### src/rtl/seg7_scan_multi_pkg.sv
// Shared definitions for the multiplexed 7-segment scanner: segment bit positions,
// hex-to-segment table and default parameter/register values.
package seg7_scan_multi_pkg;

   typedef enum int unsigned {
      SEG_A  = 0,
      SEG_B  = 1,
      SEG_C  = 2,
      SEG_D  = 3,
      SEG_E  = 4,
      SEG_F  = 5,
      SEG_G  = 6,
      SEG_DP = 7
   } seg_bit_e;

   typedef logic [7:0] seg_t;

   localparam int unsigned DEF_NDIG       = 4;
   localparam int unsigned DEF_BW         = 6;
   localparam int unsigned DEF_BBW        = 5;
   localparam int unsigned DEF_DEAD       = 2;
   localparam int unsigned DEF_TIMEOUT    = 49;
   localparam int unsigned DEF_BLINK_HALF = 15;

   // Active-high segments, bit0 = a ... bit6 = g, DP clear
   localparam seg_t HEX_SEG [16] = '{
      8'h3F, 8'h06, 8'h5B, 8'h4F, 8'h66, 8'h6D, 8'h7D, 8'h07,
      8'h7F, 8'h6F, 8'h77, 8'h7C, 8'h39, 8'h5E, 8'h79, 8'h71
   };

   function automatic seg_t hex_to_seg(input logic [3:0] nib);
      return HEX_SEG[nib];
   endfunction

endpackage

### src/rtl/seg7_slot_timer.sv
// Slot timer for the digit scanner: per-slot cycle counter, digit index and
// a one-cycle frame pulse when the index wraps back to digit 0.
module seg7_slot_timer
   import seg7_scan_multi_pkg::*;
#(
   parameter int unsigned NDIG = DEF_NDIG,
   parameter int unsigned BW   = DEF_BW
) (
   input  logic                    i_clk,
   input  logic                    i_rst,
   input  logic [BW-1:0]           i_timeout,
   output logic [BW-1:0]           o_tick,
   output logic [$clog2(NDIG)-1:0] o_idx,
   output logic                    o_frame
);

   localparam int unsigned IW = $clog2(NDIG);

   logic [BW-1:0] r_tick;
   logic [IW-1:0] r_idx;
   logic          r_frame;
   logic          w_slot_end;
   logic          w_last;

   // >= so a TIMEOUT lowered below the running tick ends the slot immediately
   assign w_slot_end = (r_tick >= i_timeout);
   assign w_last     = (r_idx == IW'(NDIG - 1));

   always_ff @(posedge i_clk or posedge i_rst) begin
      if (i_rst) begin
         r_tick  <= '0;
         r_idx   <= '0;
         r_frame <= 1'b0;
      end else begin
         r_frame <= w_slot_end && w_last;
         if (w_slot_end) begin
            r_tick <= '0;
            r_idx  <= w_last ? '0 : r_idx + IW'(1);
         end else begin
            r_tick <= r_tick + BW'(1);
         end
      end
   end

   assign o_tick  = r_tick;
   assign o_idx   = r_idx;
   assign o_frame = r_frame;

endmodule

### src/rtl/seg7_scan_multi.sv
// Multiplexed NDIG-digit 7-segment scanner with dead time, PWM brightness and
// per-digit blink; registered active-high DIGIT_SEL/DIGIT outputs.
module seg7_scan_multi
   import seg7_scan_multi_pkg::*;
#(
   parameter int unsigned NDIG = DEF_NDIG,
   parameter int unsigned BW   = DEF_BW,
   parameter int unsigned BBW  = DEF_BBW,
   parameter int unsigned DEAD = DEF_DEAD
) (
   input  logic              CLK,
   input  logic              RST,
   input  logic [BW-1:0]     TIMEOUT,
   input  logic [BW-1:0]     BRIGHT,
   input  logic [BBW-1:0]    BLINK_HALF,
   input  logic [NDIG-1:0]   BLINK_EN,
   input  logic [NDIG*8-1:0] DIGITS,
   output logic [NDIG-1:0]   DIGIT_SEL,
   output logic [7:0]        DIGIT,
   output logic              FRAME
);

   localparam int unsigned   IW     = $clog2(NDIG);
   localparam logic [BW-1:0] DEAD_W = BW'(DEAD);

   logic [BW-1:0]   w_tick;
   logic [IW-1:0]   w_idx;
   logic            w_frame;
   logic [7:0]      w_pat;
   logic            w_lit;
   logic [7:0]      r_pat;
   logic [BBW-1:0]  r_fcnt;
   logic            r_blink_ph;
   logic [NDIG-1:0] r_sel;
   logic [7:0]      r_dig;

   seg7_slot_timer #(
      .NDIG (NDIG),
      .BW   (BW)
   ) u_timer (
      .i_clk     (CLK),
      .i_rst     (RST),
      .i_timeout (TIMEOUT),
      .o_tick    (w_tick),
      .o_idx     (w_idx),
      .o_frame   (w_frame)
   );

   // Pattern is sampled live on the slot's first cycle, then held for the rest of it
   assign w_pat = (w_tick == '0) ? DIGITS[8*w_idx +: 8] : r_pat;

   assign w_lit = (w_tick >= DEAD_W)
               && ((w_tick - DEAD_W) < BRIGHT)
               && !(r_blink_ph && BLINK_EN[w_idx]);

   always_ff @(posedge CLK or posedge RST) begin
      if (RST) begin
         r_pat      <= '0;
         r_fcnt     <= '0;
         r_blink_ph <= 1'b0;
         r_sel      <= '0;
         r_dig      <= '0;
      end else begin
         r_pat <= w_pat;
         if (w_frame) begin
            if (r_fcnt >= BLINK_HALF) begin
               r_fcnt     <= '0;
               r_blink_ph <= ~r_blink_ph;
            end else begin
               r_fcnt <= r_fcnt + BBW'(1);
            end
         end
         r_sel <= w_lit ? (NDIG'(1) << w_idx) : '0;
         r_dig <= w_lit ? w_pat : '0;
      end
   end

   assign DIGIT_SEL = r_sel;
   assign DIGIT     = r_dig;
   assign FRAME     = w_frame;

   a_sel_onehot0 : assert property (@(posedge CLK) disable iff (RST) $onehot0(DIGIT_SEL));

endmodule

### config.mk
export PLATFORM = ihp-sg13g2
export DESIGN_NAME = seg7_scan_multi
export DESIGN_NICKNAME = d
export VERILOG_FILES = /design/src/rtl/seg7_scan_multi_pkg.sv /design/src/rtl/seg7_slot_timer.sv /design/src/rtl/seg7_scan_multi.sv
export SDC_FILE = /design/constraint.sdc
export NUM_CORES = 1
export LEC_CHECK = 0
export BUFFER_PORTS_ARGS = -buffer_cell sg13g2_buf_2
export CAP_MARGIN = 10
export CORE_ASPECT_RATIO = 0.75
export CORE_UTILIZATION = 50
export DETAILED_ROUTE_END_ITERATION = 16
export PLACE_DENSITY_LB_ADDON = 0.15
export SLEW_MARGIN = 40
export SYNTH_ARGS = -nofsm -noshare
export SYNTH_HDL_FRONTEND = slang
export SYNTH_HIERARCHICAL = 1
export SYNTH_SLANG_ARGS = --single-unit
### constraint.sdc
create_clock -name CLK -period 2.89 [get_ports CLK]
set_input_delay 0.867 -clock CLK [delete_from_list [all_inputs] [get_ports CLK]]
set_output_delay 0.867 -clock CLK [all_outputs]
set_load 0.02 [all_outputs]
==> summary.md, run 1 <==
| Metric | Value |
|---|---|
| R2R Setup Slk | `1.41 ns` |
| Fin. Hold Viols | `0` |
| Gr ovfl total | `0` |
| Via count of the routed design | `about 1500` |
| I/O Buffers | `67` |
| Max Cap Viol | `0` |
| Initial antenna violation count | `0` |
| RR Startpoint | `u_timer/o_tick[2]$_DFF_PP0_` |
| Internal power | `1.475 mW` |
| Simple-gate area share of the yosys netlist | `20.46%` |
| Capturing point of the worst reg2reg path | `DIGIT_SEL[2]$_DFF_PP0_` |
| Fraction of power spent switching nets | `26.71%` |
| Cts hold-fix bufs | `0` |
| First-pass GRT wire length | `about 10000 um` |
| Hold Crit Class | `flip-flop to flip-flop` |
| Psw | `0.5374 mW` |
| Clock Skew | `0.003712 ns` |
| Seq pwr share | `roughly half` |
| Tmin final | `~1.8 ns` |
| Pins over their fanout limit | `0` |
| Main combinational cell family by area after synthesis | `simple AND/OR/NAND/NOR gates` |
| Pre-Repair DR Iteration Count | `4` |
| Hold Path Sink | `r_blink_ph$_DFFE_PP0P_` |
| Synthesis warning total | `4` |
| Req. time, crit path | `2.99 ns` |
| CP bufs+invs | `2` |
| Cell area after layout | `4309 um2` |
| Slew Viols, Final | `0` |
| Xor-xnor portion of the synthesized cell area | `about 4.6%` |
| Clk buf depth | `2` |
| Resized Gates After CTS | `0` |
| Ports | `68` |
| Die area | `between 10000 and 15000 um2` |
| CP max FO | `7` |
| VDD IR max | `slightly above 5 mV` |
| Post-Place Cells | `262` |
| DR iter-0 viols | `63` |
| Seq cells post-synth | `35` |
| Initial Util | `53.64%` |
| Netlist Area Pre-Place | `roughly 3500 um2` |
| Hold path cells | `1` |
| Final WS setup | `1.115 ns` |
| Path depth of the worst reg2reg path | `8` |
| Setup bufs post-CTS | `0` |
| Mean Syn Cell Area | `about 19 um2` |
| N_taps | `0` |
| Register area share after synthesis | `between 40% and 50%` |
| Post-route ant nets | `0` |
| Placement-stage cell area | `~4200 um2` |
| Worst stage delay on the critical path | `0.18 ns` |
| Dpl ws | `0.8948 ns` |
| Top cell type's share of synthesized area | `48.94%` |
| Relative slew slack | `between 80% and 90%` |
| Pin count of the biggest net entering global routing | `9` |
| Sequence of cells on the critical path | `buf_2 -> nand2b_1 -> nand3_1 -> and4_1 -> a221oi_1 -> a21o_1 -> buf_1 -> and3_1` |
| Hold path start | `r_blink_ph$_DFFE_PP0P_` |
| # clock sinks | `35` |
| Total Power | `2.012 mW` |
| Combinational share of power | `36.9%` |
| Total core area | `approximately 6500 um2` |
| Final Util | `65.97%` |
| H-Tree Depth | `3` |
| # DRC | `0` |
| Worst setup SP type | `input pin` |
| Routed len/inst | `between 20 and 25 um` |
| Unique masters post-synth | `32` |
| Final Setup Violations | `0` |
| Crit end category | `flip-flop` |
| Chip Height | `approximately 110 um` |
| # fillers | `325` |
| Placer congestion estimate | `0.5764` |
| Via density per instance | `5.594` |
| Vias in the first global route | `1647` |
| Fin Setup TNS | `0 ns` |
| Crit path arrival time | `between 1.5 and 2 ns` |
| Area grow syn2layout | `22.99%` |
| Area contributors post-synth | `dfrbpq_1 (49%), mux4_1 (9.8%), mux2_1 (4.7%)` |
| Post-DP HPWL | `5391 um` |
| Synthesized instance count | `187` |
| Largest area contributor in the netlist | `dfrbpq_1` |
| Crit-path leading delay family | `simple AND/OR/NAND/NOR gates` |
| Compound-Gate Fraction of Synth Area | `8.387%` |
| Worst slew pin tran | `0.3311 ns` |
| CTS tree | `built` |
| Metal4 Routed Length | `45 um` |
| Total GRT Usage | `under 10%` |
| FP Rows | `18` |
| CP max stage cell | `a21o_1` |
| Routed wire length | `~6600 um` |
| Share of cells above drive strength 1 | `28.62%` |
| Fraction of synthesized area in multiplexers | `14.45%` |
| Worst-Skew Late Latency | `0.22 ns` |
| Clock transition at path regs | `0.04 ns` |
| Finished Layout Cells | `~280` |
| Fin crit share | `about 61%` |
| Fin Hold WS | `0.2962 ns` |
| Status | `complete, no violations` |
| Clock share of power | `11.4%` |
| Wire length on Metal2 | `approximately 3600 um` |
| Diode count | `0` |
| RSZ-0062 raised after global routing | `false` |
| Metal3 WL | `2934 um` |
| Critical path class | `input pin to flip-flop` |
| PwrDens | `467.0 nW/um2` |
| CTS Root Cell | `buf_4` |
| Net count after synthesis | `around 240` |
| Achievable Freq | `between 500 and 600 MHz` |
| Die W | `131.7 um` |
| Nets | `approximately 330` |
| Static Leak | `166.3 nW` |
| CTS Buf Count | `9` |
-- routing by layer --
metal | track usage [%] | vias up | share of wire [%]
Metal2 | 17.03 | 665 | 55
Metal1 | - | 864 | -
Metal3 | 10.62 | 15 | 45
Metal4 | 0 | 0 | 0.69
Metal5 | 0 | - | 0
-- final cells by class --
type / count / area, um2 / area share, %
multi-input combinational: 136 / 1677 / 38.91
inverter: 12 / 65.32 / 1.516
timing repair buffer: 79 / 694.9 / 16.13
clock buffer: 9 / 130.6 / 3.032
sequential: 35 / 1715 / 39.79
clock inverter: 5 / 27.22 / 0.6316
-- power by group through the flow --
stage | Clock [mW] | Combinational, mW | Sequential (mW)
4_1_cts | 0.235 | 0.747 | 1.04
5_1_grt | 0.254 | 0.818 | 1.06
6_report | 0.229 | 0.742 | 1.04
3_5_place_dp | 0 | 0.747 | 1.05
3_3_place_gp | 0 | 0.738 | 1.05
2_1_floorplan | 0 | 0.559 | 1.06
-- state kept, by name (all words and copies together), names as in the netlist --
| name | count |
|---|---|
| u_timer/o_idx | 2 |
| u_timer/o_frame | 1 |
| u_timer/o_tick | 6 |
| r_blink_ph | 1 |
| DIGIT_SEL | 4 |
| r_pat | 8 |
| r_fcnt | 5 |
| DIGIT | 8 |
-- placed cells by master (no fill, tap or decap), types with 2 or more instances in the layout --
cell,count
buf_2,67
dfrbpq_1,35
nor2_1,17
inv_1,17
o21ai_1,12
nand2b_1,12
buf_1,12
and2_1,11
mux4_1,9
mux2_1,9
a21oi_1,9
buf_4,9
nand2_1,8
nor2b_1,8
xnor2_1,8
nand3_1,4
nor3_1,4
a21o_1,3
and3_1,3
xor2_1,3
nand3b_1,2
a221oi_1,2
a22oi_1,2
nand4_1,2
-- worst max path at each step --
stage	depth (start not counted)	endpoint	startpoint
floorplan	6	r_fcnt[2]$_DFFE_PP0P_	BLINK_HALF[0]
detailed placement	8	DIGIT_SEL[2]$_DFF_PP0_	BRIGHT[0]
CTS	8	DIGIT_SEL[2]$_DFF_PP0_	BRIGHT[0]
finish	8	DIGIT_SEL[2]$_DFF_PP0_	BRIGHT[1]
global placement	8	DIGIT_SEL[2]$_DFF_PP0_	BRIGHT[0]
global route	8	DIGIT_SEL[2]$_DFF_PP0_	BRIGHT[0]
-- Yosys cell counts --
cell       n
or4_1      1
nand2b_1  12
mux2_1     9
xor2_1     3
nor4_2     1
and4_1     1
o21ai_1   12
a21oi_1    9
a221oi_1   2
a21oi_2    1
and3_1     3
a21o_1     3
and2_1    11
or2_1      1
buf_2      1
xnor2_1    8
nor2b_1    8
nand4_1    2
nor3_1     4
or3_1      1
mux4_1     9
nand2_1    8
dfrbpq_1  35
nand3b_1   2
a22oi_1    2
buf_8      1
buf_1      2
inv_1     12
nand3_1    4
nor4_1     1
and3_2     1
nor2_1    17
-- cell families after synthesis --
| family | Yosys count |
|---|---|
| mux | 18 |
| buf+inv | 16 |
| xor+xnor | 11 |
| flops | 35 |
| compound gates | 29 |
| simple gates | 78 |
-- worst reg2reg max path, stage by stage, from the launching register on --
cell and delay [ns]:
dfrbpq_1 0.21, buf_1 0.13, nor4_2 0.20, mux2_1 0.15, o21ai_1 0.05, a221oi_1 0.12, a21o_1 0.18, buf_1 0.17
and3_1 0.15
No activity file was read; power rests on OpenSTA's default activity.
==> run 2: changes to the inputs <==
- CORE_UTILIZATION: 50 -> 47
- clock period: 2.89 -> 1.5 ns (I/O delays scaled with it)
==> summary.md, run 2 (synthesized netlist as in run 1, its figures left out) <==
| Metric | Value |
|---|---|
| RR Startpoint | `u_timer/o_tick[3]$_DFF_PP0_` |
| Worst-Skew Late Latency | `0.22 ns (about the same)` |
| # clock sinks | `35 (unchanged)` |
| Post-DP HPWL | `5256 um (-2.5%)` |
| Pin count of the biggest net entering global routing | `9 (unchanged)` |
| Pre-Repair DR Iteration Count | `4 (unchanged)` |
| Multi-input gate area | `1677 um2 (unchanged)` |
| R2R Setup Slk | `0.11 ns (-1.30 ns)` |
| Via density per instance | `5.452 (-2.5%)` |
| Clock transition at path regs | `0.04 ns (about the same)` |
| Pins over their fanout limit | `0 (unchanged)` |
| Wire length on Metal2 | `3758 um (+5.1%)` |
| Area grow syn2layout | `24.96%` |
| Metal4 Routed Length | `109 um (+140%)` |
| CP max FO | `8 (+1)` |
| Metal3 WL | `2464 um (-16%)` |
| Clock share of power | `11.2% (-0.2 points)` |
| Achievable Freq | `between 700 and 800 MHz` |
| Hold path cells | `1 (unchanged)` |
| Placer congestion estimate | `0.5055 (-12%)` |
| Hold path start | `r_blink_ph$_DFFE_PP0P_` |
| Capturing point of the worst reg2reg path | `DIGIT[5]$_DFF_PP0_` |
| Critical path class | `flip-flop to flip-flop` |
| Total GRT Usage | `6.114% (-0.55 points)` |
| CTS Buf Count | `9 (unchanged)` |
| Via count of the routed design | `1543 (-0.065%)` |
| Seq pwr share | `50.3% (-1.4 points)` |
| Setup bufs post-CTS | `0 (unchanged)` |
| Hold Crit Class | `flip-flop to flip-flop` |
| Routed wire length | `6332 um (-3.4%)` |
| Crit path arrival time | `1.49 ns (-0.39 ns)` |
| Fin crit share | `92.65%` |
| Combinational share of power | `38.5% (+1.6 points)` |
| Gr ovfl total | `0 (unchanged)` |
| Status | `complete, no violations` |
| Fraction of power spent switching nets | `26.52% (-0.19 points)` |
| CTS Root Cell | `buf_4` |
| Storage element area | `1715 um2 (unchanged)` |
| DR iter-0 viols | `84 (+33%)` |
| FP Rows | `19 (+1)` |
| Total core area | `7136 um2 (+9.3%)` |
| Chip Height | `109.8 um (+2.1%)` |
| Diode count | `0 (unchanged)` |
| CTS tree | `built` |
| PwrDens | `893.1 nW/um2 (+91%)` |
| Final Util | `61.35% (-4.6 points)` |
| N_taps | `0 (unchanged)` |
| Final Setup Violations | `0 (unchanged)` |
| Die area | `14790 um2 (+4.5%)` |
| Post-route ant nets | `0 (unchanged)` |
| Most common cell after layout, fill and taps aside | `buf_2` |
| Clock Skew | `0.005172 ns (+0.001460 ns)` |
| Max Cap Viol | `0 (unchanged)` |
| Path depth of the worst reg2reg path | `7 (-1)` |
| Ports | `68 (unchanged)` |
| Most frequent cells in the layout | `buf_2 (68), dfrbpq_1 (35), nor2_1 (17), inv_1 (17), buf_1 (17)` |
| Initial antenna violation count | `0 (unchanged)` |
| Cts hold-fix bufs | `0 (unchanged)` |
| # DRC | `0 (unchanged)` |
| Worst setup SP type | `flip-flop` |
| Resized Gates After CTS | `0 (unchanged)` |
| Initial Util | `49.10% (-4.5 points)` |
| Req. time, crit path | `1.61 ns (-1.38 ns)` |
| RSZ-0062 raised after global routing | `false` |
| First-pass GRT wire length | `9914 um (-2.7%)` |
| Psw | `1.037 mW (+93%)` |
| Share of cells above drive strength 1 | `28.62% (about the same)` |
| # fillers | `403 (+24%)` |
| Worst slew pin tran | `0.2871 ns (-0.04407 ns)` |
| Internal power | `2.873 mW (+95%)` |
| Tmin final | `1.390 ns` |
| Crit end category | `flip-flop` |
| Relative slew slack | `88.55% (+1.8 points)` |
| Fin Setup TNS | `0 ns (unchanged)` |
| Static Leak | `193.5 nW (+16%)` |
| Hold Path Sink | `r_blink_ph$_DFFE_PP0P_` |
| I/O Buffers | `67 (unchanged)` |
| Die W | `134.7 um (+2.3%)` |
| Slew Viols, Final | `0 (unchanged)` |
| Nets | `335 (+2.1%)` |
| H-Tree Depth | `3 (unchanged)` |
| Routed len/inst | `22.37 um (-5.8%)` |
| VDD IR max | `10.50 mV (+110%)` |
| Fin. Hold Viols | `0 (unchanged)` |
| Vias in the first global route | `1613 (-2.1%)` |
| Clk buf depth | `2 (unchanged)` |
-- run 2: changes by cell type in the layout (fill, tap and decap cells not counted) --
| cell | delta |
|---|---|
| buf_2 | +1 |
| buf_8 | +1 |
| buf_1 | +5 |
-- run 2: final cells by class --
cell class / instances / share of cell area [%]
Clock buffer: 9 / 2.984
Clock inverter: 5 / 0.6216
Inverter: 12 / 1.492
Multi-Input combinational cell: 136 / 38.29
Sequential cell: 35 / 39.16
Timing Repair Buffer: 86 / 17.45
-- run 2: power by group through the flow --
stage / registers, mW / clock network [mW] / logic [mW]
after floorplan: 2.05 / 0 / 1.08
after global placement: 1.98 / 0 / 1.49
after detailed placement: 1.99 / 0 / 1.51
after CTS: 1.97 / 0.450 / 1.52
after global routing: 2.00 / 0.489 / 1.66
final: 1.97 / 0.438 / 1.50
-- run 2: worst max path at each step --
stage,startpoint,endpoint,slack [ns]
2_1_floorplan,BLINK_HALF[0],r_fcnt[2]$_DFFE_PP0P_,0.14
3_3_place_gp,BLINK_HALF[0],r_fcnt[1]$_DFFE_PP0P_,0.04
3_5_place_dp,BRIGHT[0],DIGIT[0]$_DFF_PP0_,0.003
4_1_cts,u_timer/o_tick[3]$_DFF_PP0_,DIGIT[5]$_DFF_PP0_,0.10
5_1_grt,u_timer/o_tick[3]$_DFF_PP0_,DIGIT[5]$_DFF_PP0_,0.01
6_report,u_timer/o_tick[3]$_DFF_PP0_,DIGIT[5]$_DFF_PP0_,0.11
-- run 2: worst max-delay path: stages (launching register included) --
cell,delay [ns]
dfrbpq_1,0.26
nor3_1,0.21
xnor2_1,0.13
a21oi_1,0.08
a221oi_1,0.19
a21o_1,0.19
buf_1,0.11
and2_1,0.10
-- run 2: routing by layer --
layer	part of all wire [%]	up-vias	track usage, %
Metal2	59	637	16.24
Metal5	0	-	0
Metal3	39	25	8.892
Metal4	1.7	0	0.1245
Metal1	-	881	-
-- run 2: through the flow --
stage	cells	hold WS [ns]	setup slack, ns	cell area [um2]	power, mW
floorplan	187	0.2665	0.1412	3504	3.126
global placement	269	0.2869	0.03877	4220	3.471
detailed placement	269	0.2889	0.002710	4220	3.491
CTS	283	0.3011	0.1033	4378	3.942
global route	283	0.3225	0.01163	4378	4.152
finish	283	0.2967	0.1103	4378	3.910
==> run 3: changes to the inputs <==
- REMOVE_ABC_BUFFERS: default -> 1
==> summary.md, run 3 (synthesized netlist as in run 1, its figures left out) <==
| Metric | Value |
|---|---|
| # DRC | `0 (unchanged)` |
| Initial antenna violation count | `0 (unchanged)` |
| Tmin final | `1.354 ns (-0.03561 ns)` |
| Crit end category | `flip-flop` |
| VDD IR max | `6.660 mV (-37%)` |
| Clock transition at path regs | `0.04 ns (about the same)` |
| FP Rows | `19 (unchanged)` |
| Achievable Freq | `738.5 MHz (+2.6%)` |
| Die area | `14790 um2 (unchanged)` |
| Post-DP HPWL | `5274 um (+0.35%)` |
| Nets | `334 (-0.30%)` |
| CTS Root Cell | `buf_4` |
| Setup bufs post-CTS | `0 (unchanged)` |
| First-pass GRT wire length | `10320 um (+4.1%)` |
| Pin count of the biggest net entering global routing | `9 (unchanged)` |
| Die W | `134.7 um (unchanged)` |
| Fin. Hold Viols | `0 (unchanged)` |
| Via density per instance | `5.457 (about the same)` |
| Routed wire length | `6510 um (+2.8%)` |
| Post-Place Cells | `268 (-0.37%)` |
| Fin crit share | `90.28% (-2.4 points)` |
| Internal power | `2.876 mW (+0.11%)` |
| PwrDens | `898.4 nW/um2 (+0.60%)` |
| Diode count | `0 (unchanged)` |
| Psw | `1.041 mW (+0.37%)` |
| Placement-stage cell area | `4200 um2 (-0.47%)` |
| CP bufs+invs | `1 (unchanged)` |
| Total Power | `3.917 mW (+0.18%)` |
| Finished Layout Cells | `282 (-0.35%)` |
| Combinational share of power | `38.1% (-0.4 points)` |
| Total core area | `7136 um2 (unchanged)` |
| Worst stage delay on the critical path | `0.26 ns (about the same)` |
| Slew Viols, Final | `0 (unchanged)` |
| Static Leak | `199.7 nW (+3.2%)` |
| CTS Buf Count | `9 (unchanged)` |
| CP max stage cell | `dfrbpq_1` |
| Hold path start | `r_blink_ph$_DFFE_PP0P_` |
| Worst setup SP type | `flip-flop` |
| Pre-Repair DR Iteration Count | `4 (unchanged)` |
| Most frequent cells in the layout | `buf_2 (70), dfrbpq_1 (35), nor2_1 (17), inv_1 (17), buf_1 (15)` |
| Initial Util | `49.10% (unchanged)` |
| Hold Crit Class | `flip-flop to flip-flop` |
| Gr ovfl total | `0 (unchanged)` |
| Clock Skew | `0.003957 ns (-0.001214 ns)` |
| Fraction of power spent switching nets | `26.57% (+0.050 points)` |
| Critical path class | `flip-flop to flip-flop` |
| Most common cell after layout, fill and taps aside | `buf_2` |
| N_taps | `0 (unchanged)` |
| CP max FO | `8 (unchanged)` |
| # clock sinks | `35 (unchanged)` |
| H-Tree Depth | `3 (unchanged)` |
| I/O Buffers | `67 (unchanged)` |
| Vias in the first global route | `1701 (+5.5%)` |
| Crit-path leading delay family | `compound AO/OA/AOI/OAI gates` |
| Routed len/inst | `23.09 um (+3.2%)` |
| Chip Height | `109.8 um (unchanged)` |
| Req. time, crit path | `1.60 ns (about the same)` |
| Cell area after layout | `4360 um2 (-0.41%)` |
| Fin Hold WS | `0.2997 ns (+0.003000 ns)` |
| Clk buf depth | `2 (unchanged)` |
| Clock share of power | `11.3% (about the same)` |
| Final Util | `61.10% (-0.25 points)` |
| Crit path arrival time | `1.45 ns (-0.04 ns)` |
| Max Cap Viol | `0 (unchanged)` |
| Worst slew pin tran | `0.2215 ns (-0.06561 ns)` |
| Via count of the routed design | `1539 (-0.26%)` |
| R2R Setup Slk | `0.15 ns (+0.04 ns)` |
| RSZ-0062 raised after global routing | `false` |
| CTS tree | `built` |
| Share of cells above drive strength 1 | `29.43% (+0.81 points)` |
| Post-route ant nets | `0 (unchanged)` |
| Worst-Skew Late Latency | `0.21 ns (about the same)` |
| Status | `complete, no violations` |
| Area grow syn2layout | `24.44%` |
| Pins over their fanout limit | `0 (unchanged)` |
| CP Launch Point | `u_timer/o_tick[3]$_DFF_PP0_` |
| RR Startpoint | `u_timer/o_tick[3]$_DFF_PP0_` |
| Seq pwr share | `50.6% (+0.3 points)` |
| Placer congestion estimate | `0.5050 (about the same)` |
| Final Setup Violations | `0 (unchanged)` |
| Sequence of cells on the critical path | `nor3_1 -> xnor2_1 -> a21oi_1 -> a221oi_1 -> a21o_2 -> buf_1 -> and2_1` |
| Relative slew slack | `91.17% (+2.6 points)` |
| Total GRT Usage | `6.189% (+0.075 points)` |
| DR iter-0 viols | `45 (-46%)` |
| Ports | `68 (unchanged)` |
## run 3: layer usage
layer | wire [um] | track usage [%] | vias to the layer above
Metal1 | - | - | 877
Metal2 | 3755 | 15.71 | 653
Metal3 | 2724 | 9.671 | 9
Metal4 | 30 | 0 | 0
Metal5 | 0 | 0 | -
## run 3: what timing repair did
item                       4_1_cts  5_1_grt
gates resized for setup          0        1
hold buffers                     0        0
hold endpoints to repair         0        0
setup endpoints to repair        0        4
## run 3: layout make-up
cell class                 count  area (um2)
fill                         372        2776
sequential                    35        1715
multi-input combinational    136        1678
timing repair buffer          85       743.9
clock buffer                   9       130.6
inverter                      12       65.32
clock inverter                 5       27.22
## run 3: worst paths after layout
kind | to | cells past startpoint
setup reg to reg | DIGIT[2]$_DFF_PP0_ | 7
min in group asynchronous | u_timer/o_idx[1]$_DFFE_PP0P_ | 2
max in group asynchronous | DIGIT[2]$_DFF_PP0_ | 3
hold / removal | r_blink_ph$_DFFE_PP0P_ | 1
hold reg to reg | r_blink_ph$_DFFE_PP0P_ | 1
setup / recovery | DIGIT[2]$_DFF_PP0_ | 7
## run 3: power groups by stage
stage	Clock [mW]	Sequential, mW	Combinational [mW]
3_3_place_gp	0	2.00	1.48
4_1_cts	0.451	1.99	1.51
6_report	0.441	1.98	1.49
3_5_place_dp	0	2.00	1.49
2_1_floorplan	0	2.11	0.942
5_1_grt	0.486	2.02	1.66
## run 3: through the flow
step                      TNS (ns)  setup WS, ns
after floorplan                  0        0.1412
after global routing             0       0.02870
after CTS                        0        0.1025
final                            0        0.1459
after global placement    -0.01318     -0.005507
after detailed placement  -0.05570      -0.01624
## run 3: worst reg2reg max path, stage delays in order (launching register included)
cell,delay (ns)
dfrbpq_1,0.26
nor3_1,0.19
xnor2_1,0.14
a21oi_1,0.09
a221oi_1,0.17
a21o_2,0.19
buf_1,0.12
and2_1,0.09
